The PDK used here is ASAP7 with modified .lib files: the timing, capacitance and power values were changed, while the .lef, .gds and wire RC files are unchanged. All results below are for the modified .lib, and differ from what the original PDK gives.

`src/rtl/pattern_seq_pkg.sv`:
```
// Shared types and constants for the pattern sequencer.
//   state_t     : sequencer FSM states
//   SYM_W       : width of a stored symbol (symbols 0..2)
//   LED_W       : width of the one-hot LED display
//   sym_onehot  : symbol -> one-hot LED pattern
package pattern_seq_pkg;

    localparam int SYM_W = 2;
    localparam int LED_W = 3;

    typedef enum logic [2:0] {
        IDLE,
        APPEND,
        PLAY_ON,
        PLAY_OFF,
        DONE
    } state_t;

    function automatic logic [LED_W-1:0] sym_onehot(input logic [SYM_W-1:0] s);
        return LED_W'(1) << s;
    endfunction

endpackage

```
`src/rtl/seq_step_timer.sv`:
```
// Loadable down-counter timing the lit and dark periods of playback.
//   clk, reset   : clock, synchronous active-low reset
//   load         : load load_val this cycle (wins over counting)
//   load_val     : period length minus one
//   expired      : count has reached zero (last cycle of the period)
module seq_step_timer #(
    parameter int W = 16
) (
    input  logic         clk,
    input  logic         reset,
    input  logic         load,
    input  logic [W-1:0] load_val,
    output logic         expired
);

    logic [W-1:0] count;

    always_ff @(posedge clk) begin
        if (!reset)
            count <= '0;
        else if (load)
            count <= load_val;
        else if (count != '0)
            count <= count - 1'b1;
    end

    assign expired = (count == '0);

endmodule

```
`src/rtl/pattern_sequencer.sv`:
```
// Memory-game pattern sequencer: stores a growing list of random symbols and
// plays them back on a one-hot LED display with fixed lit/dark timing.
//   clk, reset  : clock, synchronous active-low reset
//   rand_in     : upstream random symbol (3 is folded to 0)
//   start       : new game (clear, append one, play)
//   next_round  : append one (skipped when full), play
//   replay      : (only with PATTERN_SEQ_REPLAY_EN) play without appending
//   rd_idx/rd_data : combinational read port for the input checker
//   led_out, seq_len, busy, full, play_done : registered status/display
// Optional feature macro: PATTERN_SEQ_REPLAY_EN
module pattern_sequencer
    import pattern_seq_pkg::*;
#(
    parameter int MAX_LEN    = 8,
    parameter int ON_CYCLES  = 4,
    parameter int OFF_CYCLES = 2
) (
    input  logic             clk,
    input  logic             reset,
    input  logic [SYM_W-1:0] rand_in,
    input  logic             start,
    input  logic             next_round,
`ifdef PATTERN_SEQ_REPLAY_EN
    input  logic             replay,
`endif
    input  logic [3:0]       rd_idx,
    output logic [SYM_W-1:0] rd_data,
    output logic [LED_W-1:0] led_out,
    output logic [3:0]       seq_len,
    output logic             busy,
    output logic             full,
    output logic             play_done
);

    localparam int         AW        = $clog2(MAX_LEN);
    localparam int         TW        = 16;
    localparam logic [3:0] MAX_LEN_L = 4'(MAX_LEN);

    state_t           state;
    logic [3:0]       play_idx;
    logic [SYM_W-1:0] mem [MAX_LEN];

    logic             tmr_load;
    logic [TW-1:0]    tmr_val;
    logic             tmr_exp;

    logic [SYM_W-1:0] new_sym;
    logic             go_start, go_next, go_replay, go_direct, last_step;

    assign new_sym   = (rand_in == 2'd3) ? '0 : rand_in;
    assign go_start  = (state == IDLE) && start;
    assign go_next   = (state == IDLE) && !start && next_round;
`ifdef PATTERN_SEQ_REPLAY_EN
    assign go_replay = (state == IDLE) && !start && !next_round && replay && (seq_len != 4'd0);
`else
    assign go_replay = 1'b0;
`endif
    // Paths that skip APPEND and start lighting on the next cycle.
    assign go_direct = (go_next && full) || go_replay;
    assign last_step = (play_idx == seq_len - 4'd1);

    assign rd_data = (rd_idx < seq_len) ? mem[AW'(rd_idx)] : '0;

    // Timer is loaded on every entry into a lit or dark period.
    always_comb begin
        tmr_load = 1'b0;
        tmr_val  = '0;
        case (state)
            IDLE:     if (go_direct)               begin tmr_load = 1'b1; tmr_val = TW'(ON_CYCLES - 1);  end
            APPEND:                                begin tmr_load = 1'b1; tmr_val = TW'(ON_CYCLES - 1);  end
            PLAY_ON:  if (tmr_exp)                 begin tmr_load = 1'b1; tmr_val = TW'(OFF_CYCLES - 1); end
            PLAY_OFF: if (tmr_exp && !last_step)   begin tmr_load = 1'b1; tmr_val = TW'(ON_CYCLES - 1);  end
            default: ;
        endcase
    end

    seq_step_timer #(.W(TW)) u_timer (
        .clk      (clk),
        .reset    (reset),
        .load     (tmr_load),
        .load_val (tmr_val),
        .expired  (tmr_exp)
    );

    // Memory has no reset; reads above seq_len are masked instead.
    always_ff @(posedge clk) begin
        if (reset && state == APPEND)
            mem[AW'(seq_len)] <= new_sym;
    end

    always_ff @(posedge clk) begin
        if (!reset) begin
            state     <= IDLE;
            seq_len   <= '0;
            play_idx  <= '0;
            led_out   <= '0;
            busy      <= 1'b0;
            full      <= 1'b0;
            play_done <= 1'b0;
        end else begin
            play_done <= 1'b0;
            case (state)
                IDLE: begin
                    if (go_start) begin
                        seq_len <= '0;
                        full    <= 1'b0;
                        busy    <= 1'b1;
                        state   <= APPEND;
                    end else if (go_direct) begin
                        busy     <= 1'b1;
                        play_idx <= '0;
                        led_out  <= sym_onehot(mem[0]);
                        state    <= PLAY_ON;
                    end else if (go_next) begin
                        busy  <= 1'b1;
                        state <= APPEND;
                    end
                end
                APPEND: begin
                    seq_len  <= seq_len + 4'd1;
                    full     <= (seq_len + 4'd1) == MAX_LEN_L;
                    play_idx <= '0;
                    // mem[0] is being written this edge when the list was empty.
                    led_out  <= sym_onehot((seq_len == 4'd0) ? new_sym : mem[0]);
                    state    <= PLAY_ON;
                end
                PLAY_ON: begin
                    if (tmr_exp) begin
                        led_out <= '0;
                        state   <= PLAY_OFF;
                    end
                end
                PLAY_OFF: begin
                    if (tmr_exp) begin
                        if (last_step) begin
                            play_done <= 1'b1;
                            state     <= DONE;
                        end else begin
                            play_idx <= play_idx + 4'd1;
                            led_out  <= sym_onehot(mem[AW'(play_idx + 4'd1)]);
                            state    <= PLAY_ON;
                        end
                    end
                end
                DONE: begin
                    busy  <= 1'b0;
                    state <= IDLE;
                end
                default: state <= IDLE;
            endcase
        end
    end

endmodule

```
`config.mk`:
```
export PLATFORM = asap7
export DESIGN_NAME = pattern_sequencer
export DESIGN_NICKNAME = d
export VERILOG_FILES = /design/src/rtl/pattern_seq_pkg.sv /design/src/rtl/seq_step_timer.sv /design/src/rtl/pattern_sequencer.sv
export SDC_FILE = /design/constraint.sdc
export NUM_CORES = 1
export LEC_CHECK = 0
export ABC_AREA = 0
export BUFFER_PORTS_ARGS = -buffer_cell BUFx2_ASAP7_75t_R
export CELL_PAD_IN_SITES_DETAIL_PLACEMENT = 1
export CELL_PAD_IN_SITES_GLOBAL_PLACEMENT = 1
export CORE_ASPECT_RATIO = 0.5
export CORE_MARGIN = 0.75
export CORE_UTILIZATION = 39
export CORNER = TC
export CTS_CLUSTER_SIZE = 8
export DETAILED_ROUTE_END_ITERATION = 10
export GPL_TIMING_DRIVEN = 0
export HOLD_SLACK_MARGIN = 3.0
export PLACE_DENSITY_LB_ADDON = 0.05
export SYNTH_ARGS = -nofsm -noshare
export SYNTH_HDL_FRONTEND = slang
export SYNTH_SLANG_ARGS = --single-unit
export TC_NLDM_LIB_FILES = /design/modified/asap7sc7p5t_AO_RVT_TT_nldm_211120.lib /design/modified/asap7sc7p5t_INVBUF_RVT_TT_nldm_220122.lib /design/modified/asap7sc7p5t_OA_RVT_TT_nldm_211120.lib /design/modified/asap7sc7p5t_SIMPLE_RVT_TT_nldm_211120.lib /design/modified/asap7sc7p5t_SEQ_RVT_TT_nldm_220123.lib
```
`constraint.sdc`:
```
# times in ps, capacitances in fF
create_clock -name clk -period 475 [get_ports clk]
set_clock_uncertainty 15 [all_clocks]
set_input_delay 47.5 -clock clk [delete_from_list [all_inputs] [get_ports clk]]
set_output_delay 47.5 -clock clk [all_outputs]
set_load 1 [all_outputs]
```
`asap7_excerpts/config.mk`:
```
# Excerpt of asap7/config.mk
# A value set with ?= is a default, which the design's own settings replace.
export DONT_USE_CELLS          = *x1p*_ASAP7* *xp*_ASAP7*
export DONT_USE_CELLS          += SDF* ICG*
export IO_PLACER_H             ?= M4
export IO_PLACER_V             ?= M5
export MIN_ROUTING_LAYER       ?= M2
export MIN_CLK_ROUTING_LAYER   ?= M4
export MAX_ROUTING_LAYER       ?= M7
```
`asap7_excerpts/tech.lef`:
```
# Excerpt of asap7/lef/asap7_tech_1x_201209.lef
LAYER M1
  TYPE ROUTING ;
  DIRECTION VERTICAL ;
  PITCH 0.036 ;
  WIDTH 0.018 ;
END M1
LAYER M2
  TYPE ROUTING ;
  DIRECTION HORIZONTAL ;
  WIDTH 0.018 ;
  PITCH 0.045 0.036 ;
END M2
LAYER M3
  TYPE ROUTING ;
  DIRECTION VERTICAL ;
  PITCH 0.036 ;
  WIDTH 0.018 ;
END M3
LAYER M4
  TYPE ROUTING ;
  DIRECTION HORIZONTAL ;
  PITCH 0.048 ;
  WIDTH 0.024 ;
END M4
LAYER M5
  TYPE ROUTING ;
  DIRECTION VERTICAL ;
  PITCH 0.048 ;
  WIDTH 0.024 ;
END M5
LAYER M6
  TYPE ROUTING ;
  DIRECTION HORIZONTAL ;
  PITCH 0.064 ;
  WIDTH 0.032 ;
END M6
LAYER M7
  TYPE ROUTING ;
  DIRECTION VERTICAL ;
  PITCH 0.064 ;
  WIDTH 0.032 ;
  TYPE ROUTING ;
  DIRECTION VERTICAL ;
END M7
# Excerpt of asap7/lef/asap7sc7p5t_28_R_1x_220121a.lef
SITE asap7sc7p5t
  CLASS CORE ;
  SIZE 0.054 BY 0.270 ;
END asap7sc7p5t
```
`asap7_excerpts/setRC.tcl`:
```
# Excerpt of asap7/setRC.tcl
# kohm/um and fF/um, for estimates until the routed wires are extracted.
set_layer_rc -layer M2 -resistance 4.62311E-02 -capacitance 1.84542E-01
set_layer_rc -layer M3 -resistance 3.63251E-02 -capacitance 1.53955E-01
set_layer_rc -layer M4 -resistance 2.03083E-02 -capacitance 1.89434E-01
set_layer_rc -layer M5 -resistance 1.93005E-02 -capacitance 1.71593E-01
set_layer_rc -layer M6 -resistance 1.18619E-02 -capacitance 1.76146E-01
set_layer_rc -layer M7 -resistance 1.25311E-02 -capacitance 1.47030E-01
set_wire_rc -signal -resistance 3.23151E-02 -capacitance 1.73323E-01
set_wire_rc -clock -resistance 5.13971E-02 -capacitance 1.44549E-01
```
`asap7_excerpts/modified/cells.lib`:
```
/* modified .lib (not the original values) */
/* Excerpt of the modified library that the flow read. Cells: for some kinds of gate, the type with
   the most instances after synthesis of the first run. Some cells of the worst setup path after
   layout of the first run are included. Delay tables are given for some arcs of that path, cut to
   the rows and columns near its slews and loads. Where several tables fit an arc's edges, the
   slowest sets its delay; tables that set no delay on this path are left out. The other tables are
   samples, cut to their first index points. All files have the units and conditions of the first.
   Everything else is left out. */
/* /design/modified/asap7sc7p5t_AO_RVT_TT_nldm_211120.lib (modified) */
library (asap7sc7p5t_AO_RVT_TT_nldm_211120) {
  delay_model : table_lookup;
  capacitive_load_unit (1,ff);
  leakage_power_unit : "1pW";
  time_unit : "1ps";
  voltage_unit : "1V";
  nom_voltage : 0.7;
  lu_table_template (delay_template_7x7_x1) {
    variable_1 : input_net_transition;
    variable_2 : total_output_net_capacitance;
  }
  power_lut_template (power_template_7x7_x1) {
    variable_1 : input_transition_time;
    variable_2 : total_output_net_capacitance;
  }
  cell (AO21x1_ASAP7_75t_R) {
    area : 0.08748;
    leakage_power () {
      value : 92.2131;
    }
    pin (Y) {
      direction : output;
      function : "(A1 * A2) + (B)";
      timing () {
        related_pin : "A2";
        timing_sense : positive_unate;
        timing_type : combinational;
        cell_fall (delay_template_7x7_x1) {
          index_1 ("5, 10, 20, 40");
          index_2 ("0.72, 1.44, 2.88");
          values ( \
            "24.5691, 28.4905, 35.2895", \
            "26.4172, 30.3433, 37.0071", \
            "30.3402, 34.2555, 41.0383", \
            "36.7589, 40.8424, 47.8612" \
          );
        }
      }
      internal_power () {
        related_pin : "B";
        when : "(!A1 * !A2)";
        rise_power (power_template_7x7_x1) {
          index_1 ("5, 10");
          index_2 ("0.72, 1.44, 2.88");
          values ( \
            "0.075804, 0.0788445, 0.0813337", \
            "0.072684, 0.0755528, 0.0781335" \
          );
        }
      }
    }
    pin (A1) {
      direction : input;
      capacitance : 0.517103;
    }
    pin (A2) {
      direction : input;
      capacitance : 0.530119;
    }
    pin (B) {
      direction : input;
      capacitance : 0.530785;
    }
  }
}
/* /design/modified/asap7sc7p5t_INVBUF_RVT_TT_nldm_220122.lib (modified) */
library (asap7sc7p5t_INVBUF_RVT_TT_nldm_211120) {
  lu_table_template (delay_template_7x7_x1) {
    variable_1 : input_net_transition;
    variable_2 : total_output_net_capacitance;
  }
  cell (BUFx2_ASAP7_75t_R) {
    area : 0.0729;
    leakage_power () {
      value : 81.8556;
    }
    pin (Y) {
      direction : output;
      function : "A";
    }
    pin (A) {
      direction : input;
      capacitance : 0.352624;
    }
  }
  cell (BUFx3_ASAP7_75t_R) {
    area : 0.08748;
    pin (Y) {
      direction : output;
      function : "A";
      timing () {
        related_pin : "A";
        timing_sense : positive_unate;
        timing_type : combinational;
        cell_rise (delay_template_7x7_x1) {
          index_1 ("10, 20, 40, 80");
          index_2 ("1.44, 2.88");
          values ( \
            "26.6885, 30.4248", \
            "31.8229, 35.5221", \
            "39.9783, 43.7876", \
            "50.9859, 55.0026" \
          );
        }
      }
    }
    pin (A) {
      direction : input;
      capacitance : 0.415529;
    }
  }
  cell (INVx1_ASAP7_75t_R) {
    area : 0.04374;
    leakage_power () {
      value : 32.23;
    }
    pin (Y) {
      direction : output;
      function : "!A";
      timing () {
        related_pin : "A";
        timing_sense : negative_unate;
        timing_type : combinational;
        cell_rise (delay_template_7x7_x1) {
          index_1 ("5, 10");
          index_2 ("0.72, 1.44");
          values ( \
            "9.87722, 14.073", \
            "12.4401, 16.6107" \
          );
        }
      }
    }
    pin (A) {
      direction : input;
      capacitance : 0.440149;
    }
  }
}
/* /design/modified/asap7sc7p5t_OA_RVT_TT_nldm_211120.lib (modified) */
library (asap7sc7p5t_OA_RVT_TT_nldm_211120) {
  lu_table_template (delay_template_7x7_x1) {
    variable_1 : input_net_transition;
    variable_2 : total_output_net_capacitance;
  }
  cell (OA211x2_ASAP7_75t_R) {
    area : 0.11664;
    leakage_power () {
      value : 71.3007;
    }
    pin (Y) {
      direction : output;
      function : "(A1 * B * C) + (A2 * B * C)";
    }
    pin (A1) {
      direction : input;
      capacitance : 0.346545;
    }
    pin (A2) {
      direction : input;
      capacitance : 0.367005;
    }
    pin (B) {
      direction : input;
      capacitance : 0.279607;
    }
    pin (C) {
      direction : input;
      capacitance : 0.287162;
    }
  }
  cell (OAI21x1_ASAP7_75t_R) {
    area : 0.11664;
    pin (Y) {
      direction : output;
      function : "(!A1 * !A2) + (!B)";
      timing () {
        related_pin : "B";
        timing_sense : negative_unate;
        timing_type : combinational;
        when : "(!A1 * A2)";
        cell_rise (delay_template_7x7_x1) {
          index_1 ("10, 20, 40");
          index_2 ("0.72, 1.44");
          values ( \
            "9.27509, 11.255", \
            "12.2737, 14.9773", \
            "16.3269, 20.1787" \
          );
        }
      }
    }
    pin (A1) {
      direction : input;
      capacitance : 0.789804;
    }
    pin (A2) {
      direction : input;
      capacitance : 0.676273;
    }
    pin (B) {
      direction : input;
      capacitance : 0.88799;
    }
  }
}
/* /design/modified/asap7sc7p5t_SIMPLE_RVT_TT_nldm_211120.lib (modified) */
library (asap7sc7p5t_SIMPLE_RVT_TT_nldm_211120) {
  lu_table_template (delay_template_7x7_x1) {
    variable_1 : input_net_transition;
    variable_2 : total_output_net_capacitance;
  }
  power_lut_template (power_template_7x7_x1) {
    variable_1 : input_transition_time;
    variable_2 : total_output_net_capacitance;
  }
  cell (AND2x2_ASAP7_75t_R) {
    area : 0.08748;
    leakage_power () {
      value : 113.837;
    }
    pin (Y) {
      direction : output;
      function : "(A * B)";
      internal_power () {
        related_pin : "B";
        rise_power (power_template_7x7_x1) {
          index_1 ("5, 10");
          index_2 ("1.44, 2.88");
          values ( \
            "0.136576, 0.142759", \
            "0.133938, 0.140053" \
          );
        }
      }
    }
    pin (A) {
      direction : input;
      capacitance : 0.333495;
    }
    pin (B) {
      direction : input;
      capacitance : 0.363162;
    }
  }
  cell (AND3x1_ASAP7_75t_R) {
    area : 0.08748;
    pin (Y) {
      direction : output;
      function : "(A * B * C)";
      timing () {
        related_pin : "B";
        timing_sense : positive_unate;
        timing_type : combinational;
        cell_rise (delay_template_7x7_x1) {
          index_1 ("20, 40");
          index_2 ("0.72, 1.44");
          values ( \
            "43.4971, 49.6313", \
            "49.9221, 56.2665" \
          );
        }
      }
    }
    pin (A) {
      direction : input;
      capacitance : 0.406931;
    }
    pin (B) {
      direction : input;
      capacitance : 0.38158;
    }
    pin (C) {
      direction : input;
      capacitance : 0.38108;
    }
  }
  cell (MAJx2_ASAP7_75t_R) {
    area : 0.13122;
    leakage_power () {
      value : 119.951;
    }
    pin (Y) {
      direction : output;
      function : "(A * B) + (A * C) + (B * C)";
      timing () {
        related_pin : "A";
        timing_sense : positive_unate;
        timing_type : combinational;
        when : "(B * !C)";
        cell_fall (delay_template_7x7_x1) {
          index_1 ("5, 10, 20");
          index_2 ("1.44, 2.88");
          values ( \
            "25.1312, 28.5738", \
            "26.4716, 29.9151", \
            "29.5468, 32.9893" \
          );
        }
      }
    }
    pin (A) {
      direction : input;
      capacitance : 0.573713;
    }
    pin (B) {
      direction : input;
      capacitance : 1.0826;
    }
    pin (C) {
      direction : input;
      capacitance : 0.92065;
    }
  }
  cell (NAND2x1_ASAP7_75t_R) {
    area : 0.08748;
    leakage_power () {
      value : 51.0919;
    }
    pin (Y) {
      direction : output;
      function : "(!A) + (!B)";
      timing () {
        related_pin : "A";
        timing_sense : negative_unate;
        timing_type : combinational;
        cell_rise (delay_template_7x7_x1) {
          index_1 ("5, 10, 20");
          index_2 ("0.72, 1.44");
          values ( \
            "10.5846, 13.6081", \
            "12.3343, 15.4571", \
            "16.0657, 19.1296" \
          );
        }
      }
    }
    pin (A) {
      direction : input;
      capacitance : 0.901067;
    }
    pin (B) {
      direction : input;
      capacitance : 0.901201;
    }
  }
  cell (NOR2x1_ASAP7_75t_R) {
    area : 0.08748;
    leakage_power () {
      value : 69.7534;
    }
    pin (Y) {
      direction : output;
      function : "(!A * !B)";
      timing () {
        related_pin : "A";
        timing_sense : negative_unate;
        timing_type : combinational;
        cell_rise (delay_template_7x7_x1) {
          index_1 ("5, 10");
          index_2 ("0.72, 1.44");
          values ( \
            "8.26157, 10.759", \
            "9.60001, 12.1172" \
          );
        }
      }
    }
    pin (A) {
      direction : input;
      capacitance : 0.791074;
    }
    pin (B) {
      direction : input;
      capacitance : 0.803572;
    }
  }
  cell (OR2x2_ASAP7_75t_R) {
    area : 0.08748;
    pin (Y) {
      direction : output;
      function : "(A) + (B)";
      timing () {
        related_pin : "B";
        timing_sense : positive_unate;
        timing_type : combinational;
        cell_fall (delay_template_7x7_x1) {
          index_1 ("5, 10, 20");
          index_2 ("1.44, 2.88");
          values ( \
            "25.469, 29.3217", \
            "26.9905, 30.8252", \
            "30.6003, 34.4356" \
          );
        }
      }
    }
    pin (A) {
      direction : input;
      capacitance : 0.425642;
    }
    pin (B) {
      direction : input;
      capacitance : 0.437442;
    }
  }
  cell (OR3x1_ASAP7_75t_R) {
    area : 0.08748;
    leakage_power () {
      value : 78.0413;
    }
    pin (Y) {
      direction : output;
      function : "(A) + (B) + (C)";
    }
    pin (A) {
      direction : input;
      capacitance : 0.496868;
    }
    pin (B) {
      direction : input;
      capacitance : 0.464572;
    }
    pin (C) {
      direction : input;
      capacitance : 0.464812;
    }
  }
  cell (XNOR2x2_ASAP7_75t_R) {
    area : 0.16038;
    leakage_power () {
      value : 210.518;
    }
    pin (Y) {
      direction : output;
      function : "(A * B) + (!A * !B)";
      timing () {
        related_pin : "A";
        timing_sense : positive_unate;
        timing_type : combinational;
        when : "B";
        cell_rise (delay_template_7x7_x1) {
          index_1 ("5, 10");
          index_2 ("1.44, 2.88");
          values ( \
            "34.8568, 40.7394", \
            "36.6946, 42.5765" \
          );
        }
      }
    }
    pin (A) {
      direction : input;
      capacitance : 0.758671;
    }
    pin (B) {
      direction : input;
      capacitance : 0.733471;
    }
  }
}
/* /design/modified/asap7sc7p5t_SEQ_RVT_TT_nldm_220123.lib (modified) */
library (asap7sc7p5t_SEQ_RVT_TT_nldm_220123) {
  lu_table_template (delay_template_7x7) {
    variable_1 : input_net_transition;
    variable_2 : total_output_net_capacitance;
  }
  power_lut_template (passive_power_template_7x1) {
    variable_1 : input_transition_time;
  }
  cell (DFFHQNx1_ASAP7_75t_R) {
    area : 0.2916;
    leakage_power () {
      value : 135.545;
    }
    pin (QN) {
      direction : output;
      function : "IQN";
      timing () {
        related_pin : "CLK";
        timing_sense : non_unate;
        timing_type : rising_edge;
        cell_fall (delay_template_7x7) {
          index_1 ("20, 40, 80");
          index_2 ("0.72, 1.44, 2.88");
          values ( \
            "79.6426, 87.9103, 101.048", \
            "88.55, 96.8049, 109.94", \
            "100.728, 109.029, 122.171" \
          );
        }
      }
    }
    pin (CLK) {
      direction : input;
      capacitance : 0.450999;
      internal_power () {
        when : "(!D * !QN)";
        fall_power (passive_power_template_7x1) {
          index_1 ("5, 10, 20");
          values ( \
            "0.545145, 0.541885, 0.536281" \
          );
        }
      }
    }
    pin (D) {
      direction : input;
      capacitance : 0.530881;
    }
    ff (IQN,IQNN) {
      clocked_on : "CLK";
      next_state : "!D";
    }
  }
}
```
Results with the modified .lib:
### Word level (Yosys, flattened, before mapping)

Memories as Yosys holds them, arrays and structs flattened.
Cells that the tools add are included.

| word-level totals | value |
|---|---|
| bits of input ports | 10 |
| memories | 1 |
| word-level logic and storage cells | 96 |
| register bits | 33 |
| RAM bits | 16 |
| output and inout port bits | 12 |

Memory list:

| name | depth | bits a word | rd ports | clocked after memory_dff | wr ports | line | text |
|---|---|---|---|---|---|---|---|
| mem | 8 | 2 | 3 | 0 | 1 | pattern_sequencer.sv:41 | `logic [SYM_W-1:0] mem [MAX_LEN];` |

| operators by class | value |
|---|---|
| add/sub/neg operators | 4 |
| shifts and indexed selects | 3 |
| reductions and logical operators | 23 |
| equal/unequal tests | 14 |
| $lt $le $gt $ge | 1 |
| multiplexer cells | 42 |

Operator list:

| operator | count |
|---|---|
| $mux W3 | 11 |
| $mux W16 | 2 |
| $pmux W3 S4 | 2 |
| $mux W4 | 5 |
| $logic_not A16 Y1 | 1 |
| $reduce_bool A16 Y1 | 1 |
| $sub A16 B1 Y16 const B | 1 |
| $pmux W4 S3 | 1 |
| $mux W1 | 11 |
| $mux W2 | 5 |
| $ne A2 B2 Y1 const B | 5 |
| $shl A1 B2 Y3 const A | 3 |
| $add A4 B1 Y4 const B | 2 |
| $pmux W2 S4 | 1 |
| $pmux W4 S2 | 1 |
| $eq A3 B2 Y1 const B | 2 |
| $logic_and A1 B1 Y1 | 6 |
| $reduce_and A3 Y1 | 2 |
| $reduce_and A6 Y1 | 1 |
| $reduce_bool A2 Y1 | 3 |
| $reduce_and A5 Y1 | 1 |
| $eq A4 B4 Y1 | 1 |
| $eq A4 B4 Y1 const B | 1 |
| $logic_not A4 Y1 | 1 |
| 14 further kinds | 17 |

### Depth between registers and ports, before layout

Gate-level depths: netlist of the first run.

| logic depth | value |
|---|---|
| depth in word-level cells | 7 |
| gate-level depth with buffers | 10 |
| mapped depth without buffers | 7 |

### By module

From an unflattened synthesis of the first run, not the netlist that was laid out.

| second synthesis, totals | value |
|---|---|
| cell total of the unflattened synthesis | 401 |
| area, all modules | 47.793 sq um |

Modules (own cells, without submodules):

| module | cells each | instances | area an instance (sq um) | seq. area each (sq um) |
|---|---|---|---|---|
| pattern_sequencer | 283 | 1 | 32.324 | 9.623 |
| seq_step_timer | 118 | 1 | 15.469 | 4.666 |

### Least setup slack after synthesis of the first run

No wires, ideal clock.

| timing path | value |
|---|---|
| path kind | reg-to-reg |
| start point | register u_timer.count[0] |
| end point | register u_timer.count[11] |
| path slack | -58.8 ps |
| cell stages (with the launch flop) | 11 |
| data arrival time | 509.8 ps |
| period minus slack after synthesis | 533.8 ps |
| cell sequence | DFFHQNx1 -> AND4x1 -> BUFx6f -> AND4x2 -> NAND2x2 -> AND2x4 -> OR3x2 -> AND2x4 -> BUFx6f -> OA211x2 -> BUFx6f |

| between the ends | value |
|---|---|
| longest elaborated chain between the ends | 5 |
| elaborated cells between the ends (all ways) | 10 |
| those cells by class | add/sub: 1; mux: 5; reduce/logical: 4 |

RTL lines:

| element | line | text |
|---|---|---|
| start: declaration | seq_step_timer.sv:16 | `logic [W-1:0] count;` |
| start signal: assignment | seq_step_timer.sv:22 | `count <= load_val;` |
| start signal: assignment | seq_step_timer.sv:24 | `count <= count - 1'b1;` |
| branches (longest 5 deep; another with $sub A16 B1 Y16) | - |  |

Parallel ways; which one is timed is not known. The select of a mux whose other input is x is not followed.
A chain may end at the register's enable or synchronous reset.

### Worst setup path after layout of the first run

| timing path | value |
|---|---|
| start point | register seq_len[0] |
| end point | output rd_data[1] |

| between the ends | value |
|---|---|
| longest elaborated chain between the ends | 2 |

RTL lines:

| element | line | text |
|---|---|---|
| start: declaration | pattern_sequencer.sv:29 | `output logic [3:0] seq_len,` |
| start signal: assignment | pattern_sequencer.sv:120 | `seq_len <= seq_len + 4'd1;` |
| $lt A4 B4 Y1 | pattern_sequencer.sv:62 | `assign rd_data = (rd_idx < seq_len) ? mem[AW'(rd_idx)] : '0;` |
| $mux W2 | pattern_sequencer.sv:62 |  |
| end: declaration | pattern_sequencer.sv:27 | `output logic [SYM_W-1:0] rd_data,` |

Every way passes these cells.

### Use of the excerpt's cells after synthesis of the first run

Cells by type:

| cell | count | area (sq um) |
|---|---|---|
| DFFHQNx1 | 49 | 14.288 |
| INVx1 | 39 | 1.706 |
| AND2x2 | 36 | 3.149 |
| AO21x1 | 36 | 3.149 |
| BUFx2 | 35 | 2.552 |
| AND3x1 | 26 | 2.274 |
| NOR2x1 | 24 | 2.100 |
| OA211x2 | 17 | 1.983 |
| NAND2x1 | 17 | 1.487 |
| OR3x1 | 11 | 0.962 |
| OAI21x1 | 9 | 1.050 |
| XNOR2x2 | 5 | 0.802 |
| OR2x2 | 3 | 0.262 |
| MAJx2 | 2 | 0.262 |
| BUFx3 | 2 | 0.175 |
| other types (22) | 72 | 8.923 |
| all cells | 383 | 45.125 |

### Slew, load and delay along the final worst setup path of the first run

Extracted parasitics: loads include the wires, and delays are computed at the effective capacitance, not at the whole load.

| start of the path | value |
|---|---|
| path kind | reg-to-output |
| launch clock arrival | 92.5 ps |

Arcs:

| cell | pins | edge in and out | input wire delay (ps) | input slew (ps) | fanout | output load (fF) | cell delay (ps) |
|---|---|---|---|---|---|---|---|
| DFFHQNx1 | CLK->QN | rise->fall | 0.0 | 43.9 | 2 | 1.83 | 101.5 |
| BUFx6f | A->Y | fall->fall | 0.1 | 44.6 | 2 | 2.11 | 43.0 |
| OR2x2 | B->Y | fall->fall | 0.2 | 13.1 | 1 | 0.66 | 26.0 |
| MAJx2 | A->Y | fall->fall | 0.1 | 9.6 | 1 | 0.76 | 24.7 |
| MAJx2 | A->Y | fall->fall | 0.1 | 10.1 | 2 | 1.60 | 26.8 |
| AO21x1 | A2->Y | fall->fall | 0.2 | 12.5 | 1 | 0.97 | 28.7 |
| OAI21x1 | B->Y | fall->rise | 0.0 | 14.9 | 2 | 1.14 | 12.1 |
| AND3x1 | B->Y | rise->rise | 0.1 | 22.5 | 1 | 0.78 | 44.8 |
| BUFx3 | A->Y | rise->rise | 0.1 | 21.8 | 1 | 1.15 | 31.8 |

| end of the path | value |
|---|---|
| data arrival time | 433.0 ps |
| data required time | 412.5 ps |
| path slack | -20.5 ps |

Results with the modified .lib:
==> results of run 1 <==
[stage by stage]
| stage | total power, mW | util, % | hold WS [ps] | setup TNS [ps] | setup WS, ps |
|---|---|---|---|---|---|
| floorplan | 0.5557 | - | 66.52 | -473.6 | -54.34 |
| global placement | 0.5993 | 43.94 | 88.79 | -1116 | -86.18 |
| detailed placement | 0.6052 | 43.94 | 87.64 | -1170 | -87.48 |
| CTS | 0.7458 | 47.34 | 4.023 | -401.0 | -27.09 |
| global route | 0.7842 | 47.74 | 4.557 | -498.7 | -37.72 |
| finish | 0.7501 | 47.74 | 6.000 | -142.5 | -20.52 |
[cell usage after synthesis (all sizes together)]
| master | count |
|---|---|
| AND4 | 15 |
| AO32 | 4 |
| NAND3 | 2 |
| AND2 | 38 |
| XNOR2 | 5 |
| INV | 39 |
| AND3 | 26 |
| OR4 | 4 |
| AOI21 | 8 |
| AO211 | 2 |
| OA22 | 1 |
| OA21 | 14 |
| MAJ | 2 |
| AO21 | 36 |
| OR2 | 3 |
| AO221 | 1 |
| XOR2 | 2 |
| OA211 | 17 |
| OAI21 | 9 |
| BUF | 41 |
| AO22 | 2 |
| AND5 | 3 |
| AOI22 | 2 |
| NOR2 | 24 |
| NOR3 | 1 |
| DFFHQN | 49 |
| AO31 | 1 |
| OR3 | 12 |
| NAND2 | 18 |
| AOI211 | 2 |
[what timing repair did]
action,CTS,global route
pin swaps,31,18
setup endpoints to repair,27,34
endpoints found under the hold margin,10,0
hold buffers,2,0
cloned,1,0
resized for setup,21,9
setup buffers,21,4
[sequential cells by signal, indices dropped and copies added (netlist names)]
register and flops:
busy 1, full 1, led_out 3, mem 16, play_done 1, play_idx 4
seq_len 4, state 3, u_timer.count 16
[path summary, 6_finish.rpt]
check	from	end	slack [ps]
hold / removal	rand_in[1]	mem[7][1]	6
setup reg to reg	u_timer.count[2]	play_idx[3]	-17
hold reg to reg	led_out[2]	led_out[2]	86
setup / recovery	seq_len[0]	rd_data[1]	-21
[metal layers]
layer | wire (µm) | global-route usage [%] | share of wire [%] | up-vias
M1 | - | - | - | 1360
M2 | 414 | 18.11 | 41 | 1890
M3 | 511 | 18.39 | 51 | 131
M4 | 57 | 2.125 | 5.7 | 21
M5 | 15 | 1.509 | 1.5 | 0
M6 | 0 | 0 | 0 | 0
M7 | 0 | 0 | 0 | -
[cell type report]
class / instances / area share (%)
Buffer: 19 / 3.424
Clock buffer: 5 / 0.9663
Clock inverter: 3 / 0.9939
Inverter: 39 / 3.396
Multi-Input combinational cell: 254 / 50.69
Sequential cell: 49 / 27.06
Tap cell: 54 / 2.982
Timing Repair Buffer: 48 / 10.49
[worst reg2reg max path, stage delays in order, from the launching register on]
cell and delay [ps]:
DFFHQNx1 110, AND4x1 76, BUFx12f 39, AND3x4 43
AND2x4 39, OA22x2 34, AND4x1 55, XNOR2x2 41
AND2x4 32
[power groups by stage]
stage          registers (mW)  logic [mW]  clock network (mW)
3_5_place_dp            0.212       0.393                   0
6_report                0.204       0.481              0.0656
3_3_place_gp            0.212       0.387                   0
4_1_cts                 0.205       0.474              0.0668
5_1_grt                 0.207       0.507              0.0708
2_1_floorplan           0.207       0.349                   0
[cells by family after synthesis]
group / Yosys count
DFF: 49
and+or+nand+nor: 146
xor gates and xnor gates: 7
adders and majority gates: 2
buffers and inverters: 80
AOI/OAI and AO/OA: 99
==> metrics.cfg, run 1 <==
[run_status]
status=finished, violations left
violations=negative setup slack

[floorplan]
initial_core_util_pct=40.79
die_w_um=16.71
core_um2=110.6
rows=27
die_area_um2=152.2
fp.dieH_um=9.106
design.portCount=22

[power]
irDropWorstVdd_uv=4593
p_sw_share_pct=34.49
p_comb_share_pct=64.1
powerDensity_nw_per_um2=14200
clkPwrFrac_pct=8.7
p_sw_mw=0.2587
p_int_mw=0.4913
p_leak_nw=35.07
seqPwrFrac_pct=27.2

[synthesis]
syn_avg_cell_area_um2=0.1178
synth-seq-cells=49
syn-num-nets=393
synth-simple-area-share_pct=30.05
synth_cell_types=37
synth_comb_area_leader=simple AND/OR/NAND/NOR gates
seq_area_frac_synth_pct=31.66
synth_compound_area_share_pct=24.17
synth-xor-area-share_pct=2.488
post_synth_instance_area_um2=45.13
synth_top_cells_by_area=DFFHQNx1 32%, AND2x2 7.0%, AO21x1 7.0%
yosys.area_share.adder_pct=0.5816
netlist_instances=383
yosys.area.top_type_share_pct=31.66
yosysTopAreaCell=DFFHQNx1
ys_warn_count=1

[critical_path]
cp-end-kind=output pin
required_ps=413
path_class=register to output pin
crit_slowest_cell=DFFHQNx1
max_stage_delay_ps=102
path_cells=BUFx6f, OR2x2, MAJx2, MAJx2, AO21x1, OAI21x1, AND3x1, BUFx3
cp_data_arrival_time_ps=433
start_kind=register
r2r_cells=8
worst-path-buf-inv=2
path_depth=8
cp_max_fo=2
path_delay_family=flip-flops
critPathMostFrequentCell=MAJx2

[global_routing]
grt_use_total_pct=8.379
overflow=0
grt_pass1_wl_um=1599
grt_pass1_vias=3361
grt_start_max_net_pins=17

[layout]
seq_area_um2=14.29
design.final.nets=426
final_common_cell=DFFHQNx1
drive_gt1_share_pct=41.25
final_area_um2=52.81
area_growth_pct=17.03
final_cell_mix=49 x DFFHQNx1, 35 x INVx1, 35 x AO21x1, 34 x BUFx2, 28 x BUFx6f
antenna_cells=0
multi_input_area_um2=26.77
fillers=759
final_cells=471

[routing]
wl_per_cell_um=2.121
drt_first_pass_iters=4
antenna_left=0
wirelength_um=999
drtIter0Drc=64
viasPerCell=7.223
drc=0
dr_total_vias=3402

[place]
place_congestion=0.5420
port_buffers=20
place_area_um2=48.61
dp_hpwl_um=729.6
dp_cells=457

[timing]
rsz0062_at_grt=yes
timing.final.crit_share_pct=104.3
relSlewSlack_pct=76.88
finalSetupViolCount=13
fmax_mhz=2018
maxSlewViolCount=0
hold_viol=0
fin_ws_ps=-20.52
tightestPinTransition_ps=73.97
period_minus_slack_ps=495.5

[clocking]
clock-sinks=49
tritoncts=built
clk_pin_slew_ps=44
htree_levels=2
cts_buffers=5
ctsLongestPathBuffers=2
cts-root-buf=BUFx4
clk_latency_ps=94

[hold_path]
whs_path_depth=4
hold_class=input pin to register

[run]
maxCapViolCount=0

No activity file was read; power rests on OpenSTA's default activity.
==> run 2, diff against run 1 <==
- CORE_UTILIZATION: 39 -> 43
Results with the modified .lib:
==> metrics.cfg, run 2 (synthesis results as in run 1) <==
[run_status]
status=finished, violations left
violations=negative setup slack

[critical_path]
path_class=register to register
cp_data_arrival_time_ps=567
cp-startpoint=u_timer.count[2]
r2r-start=u_timer.count[2]
r2r_end=u_timer.count[15]
start_kind=register
required_ps=536
cp_max_fo=5
r2r_setup_slack_ps=-31
r2r_cells=8
cp-end-kind=register

[clocking]
htree_levels=2
clk_latency_ps=91
tritoncts=built
cts_buffers=5
ctsLongestPathBuffers=2
clock-sinks=49
clk_pin_slew_ps=40
cts-root-buf=BUFx4

[layout]
final_area_um2=52.01
final_cell_mix=49 x DFFHQNx1, 37 x INVx1, 35 x AO21x1, 33 x BUFx2, 28 x BUFx6f
final_common_cell=DFFHQNx1
design.final.nets=425
final_core_util_pct=51.19
fillers=686
largestRegisters=mem x16, u_timer.count x16
antenna_cells=0
area_growth_pct=15.25
drive_gt1_share_pct=40.00

[routing]
drt_first_pass_iters=3
drc=0
wirelength_um=963
dr_total_vias=3325
antenna_left=0
wl_per_cell_um=2.062
drtIter0Drc=65
viasPerCell=7.120

[floorplan]
initial_core_util_pct=44.42
design.portCount=22
die_w_um=15.99
core_um2=101.6
rows=26
die_area_um2=139.8
fp.dieH_um=8.744

[hold_path]
hp-start=reset
whs_endpoint=play_idx[2]
hold_class=input pin to register
whs_path_depth=3

[global_routing]
overflow=0
grt_use_total_pct=8.523
grt_pass1_wl_um=1548
grt_pass1_vias=3275
grt_start_max_net_pins=14

[power]
p_leak_nw=34.51
irDropWorstVdd_uv=4640
powerDensity_nw_per_um2=14260

[run]
maxCapViolCount=0

[timing]
period_minus_slack_ps=505.8
tightestPinTransition_ps=72.55
fin_ws_ps=-30.81
timing.final.crit_share_pct=106.5
relSlewSlack_pct=77.33
maxSlewViolCount=0
rsz0062_at_grt=yes
hold_viol=0
finalSetupViolCount=17
fmax_mhz=1977

[place]
port_buffers=20
dp_hpwl_um=698.4
place_area_um2=48.55
place_congestion=0.5433

[run 2: stage by stage]
stage | power (mW) | setup WS [ps] | hold WS (ps) | cells | setup TNS, ps
2_1_floorplan | 0.5557 | -54.34 | 66.52 | 383 | -473.6
3_5_place_dp | 0.6040 | -86.34 | 86.97 | 455 | -1128
3_3_place_gp | 0.5982 | -85.98 | 86.36 | 455 | -1092
5_1_grt | 0.7747 | -42.80 | 6.606 | 467 | -431.3
4_1_cts | 0.7245 | -36.14 | 6.702 | 464 | -317.1
6_report | 0.7414 | -30.81 | 9.800 | 467 | -219.5
[run 2: worst max path at each step]
stage	to	slack, ps	depth (start not counted)
5_1_grt	u_timer.count[15]	-43	8
6_report	u_timer.count[15]	-31	8
4_1_cts	u_timer.count[15]	-36	8
2_1_floorplan	u_timer.count[11]	-54	10
3_5_place_dp	u_timer.count[11]	-86	10
3_3_place_gp	u_timer.count[11]	-86	10
[run 2: critical path, cell delays in order (launching register included)]
cell      delay, ps
DFFHQNx1        102
AND4x1           61
BUFx6f           32
AND4x2           68
BUFx6f           37
AND3x1           48
AND2x4           46
AND4x1           51
OA21x2           30
[run 2: metal layers]
metal  wire length [µm]  vias to the layer above  track usage [%]
M3                  483                      103            18.20
M5                   10                        0            1.155
M1                    -                     1357                -
M2                  424                     1847            19.19
M6                    0                        0                0
M4                   44                       18            2.247
M7                    0                        -                0
[run 2: timing repair]
| item | 4_1_cts | 5_1_grt |
|---|---|---|
| endpoints found under the setup margin | 27 | 28 |
| endpoints found under the hold margin | 8 | 0 |
| setup buffers | 19 | 5 |
| cloned | 1 | 0 |
| gates resized for setup | 23 | 3 |
| pin swaps | 31 | 14 |
| hold buffers | 1 | 0 |
[run 2: final cells by class]
cell class	count	area, µm²	area share (%)
multi-input cells	254	26.70	51.33
flip-flops and latches	49	14.29	27.47
repair buffers	45	5.059	9.728
plain buffers	21	2.070	3.981
inverters	39	1.764	3.392
well taps	52	1.516	2.916
clock buffers	5	0.5103	0.9812
clock inverters	2	0.1021	0.1962
[run 2: power breakdown]
group	total (mW)	switching, mW	internal (mW)	leakage (nW)
Sequential	0.203	0.0268	0.176	6.37
Clock	0.0565	0.0357	0.0208	0.406
Combinational	0.482	0.190	0.292	27.7
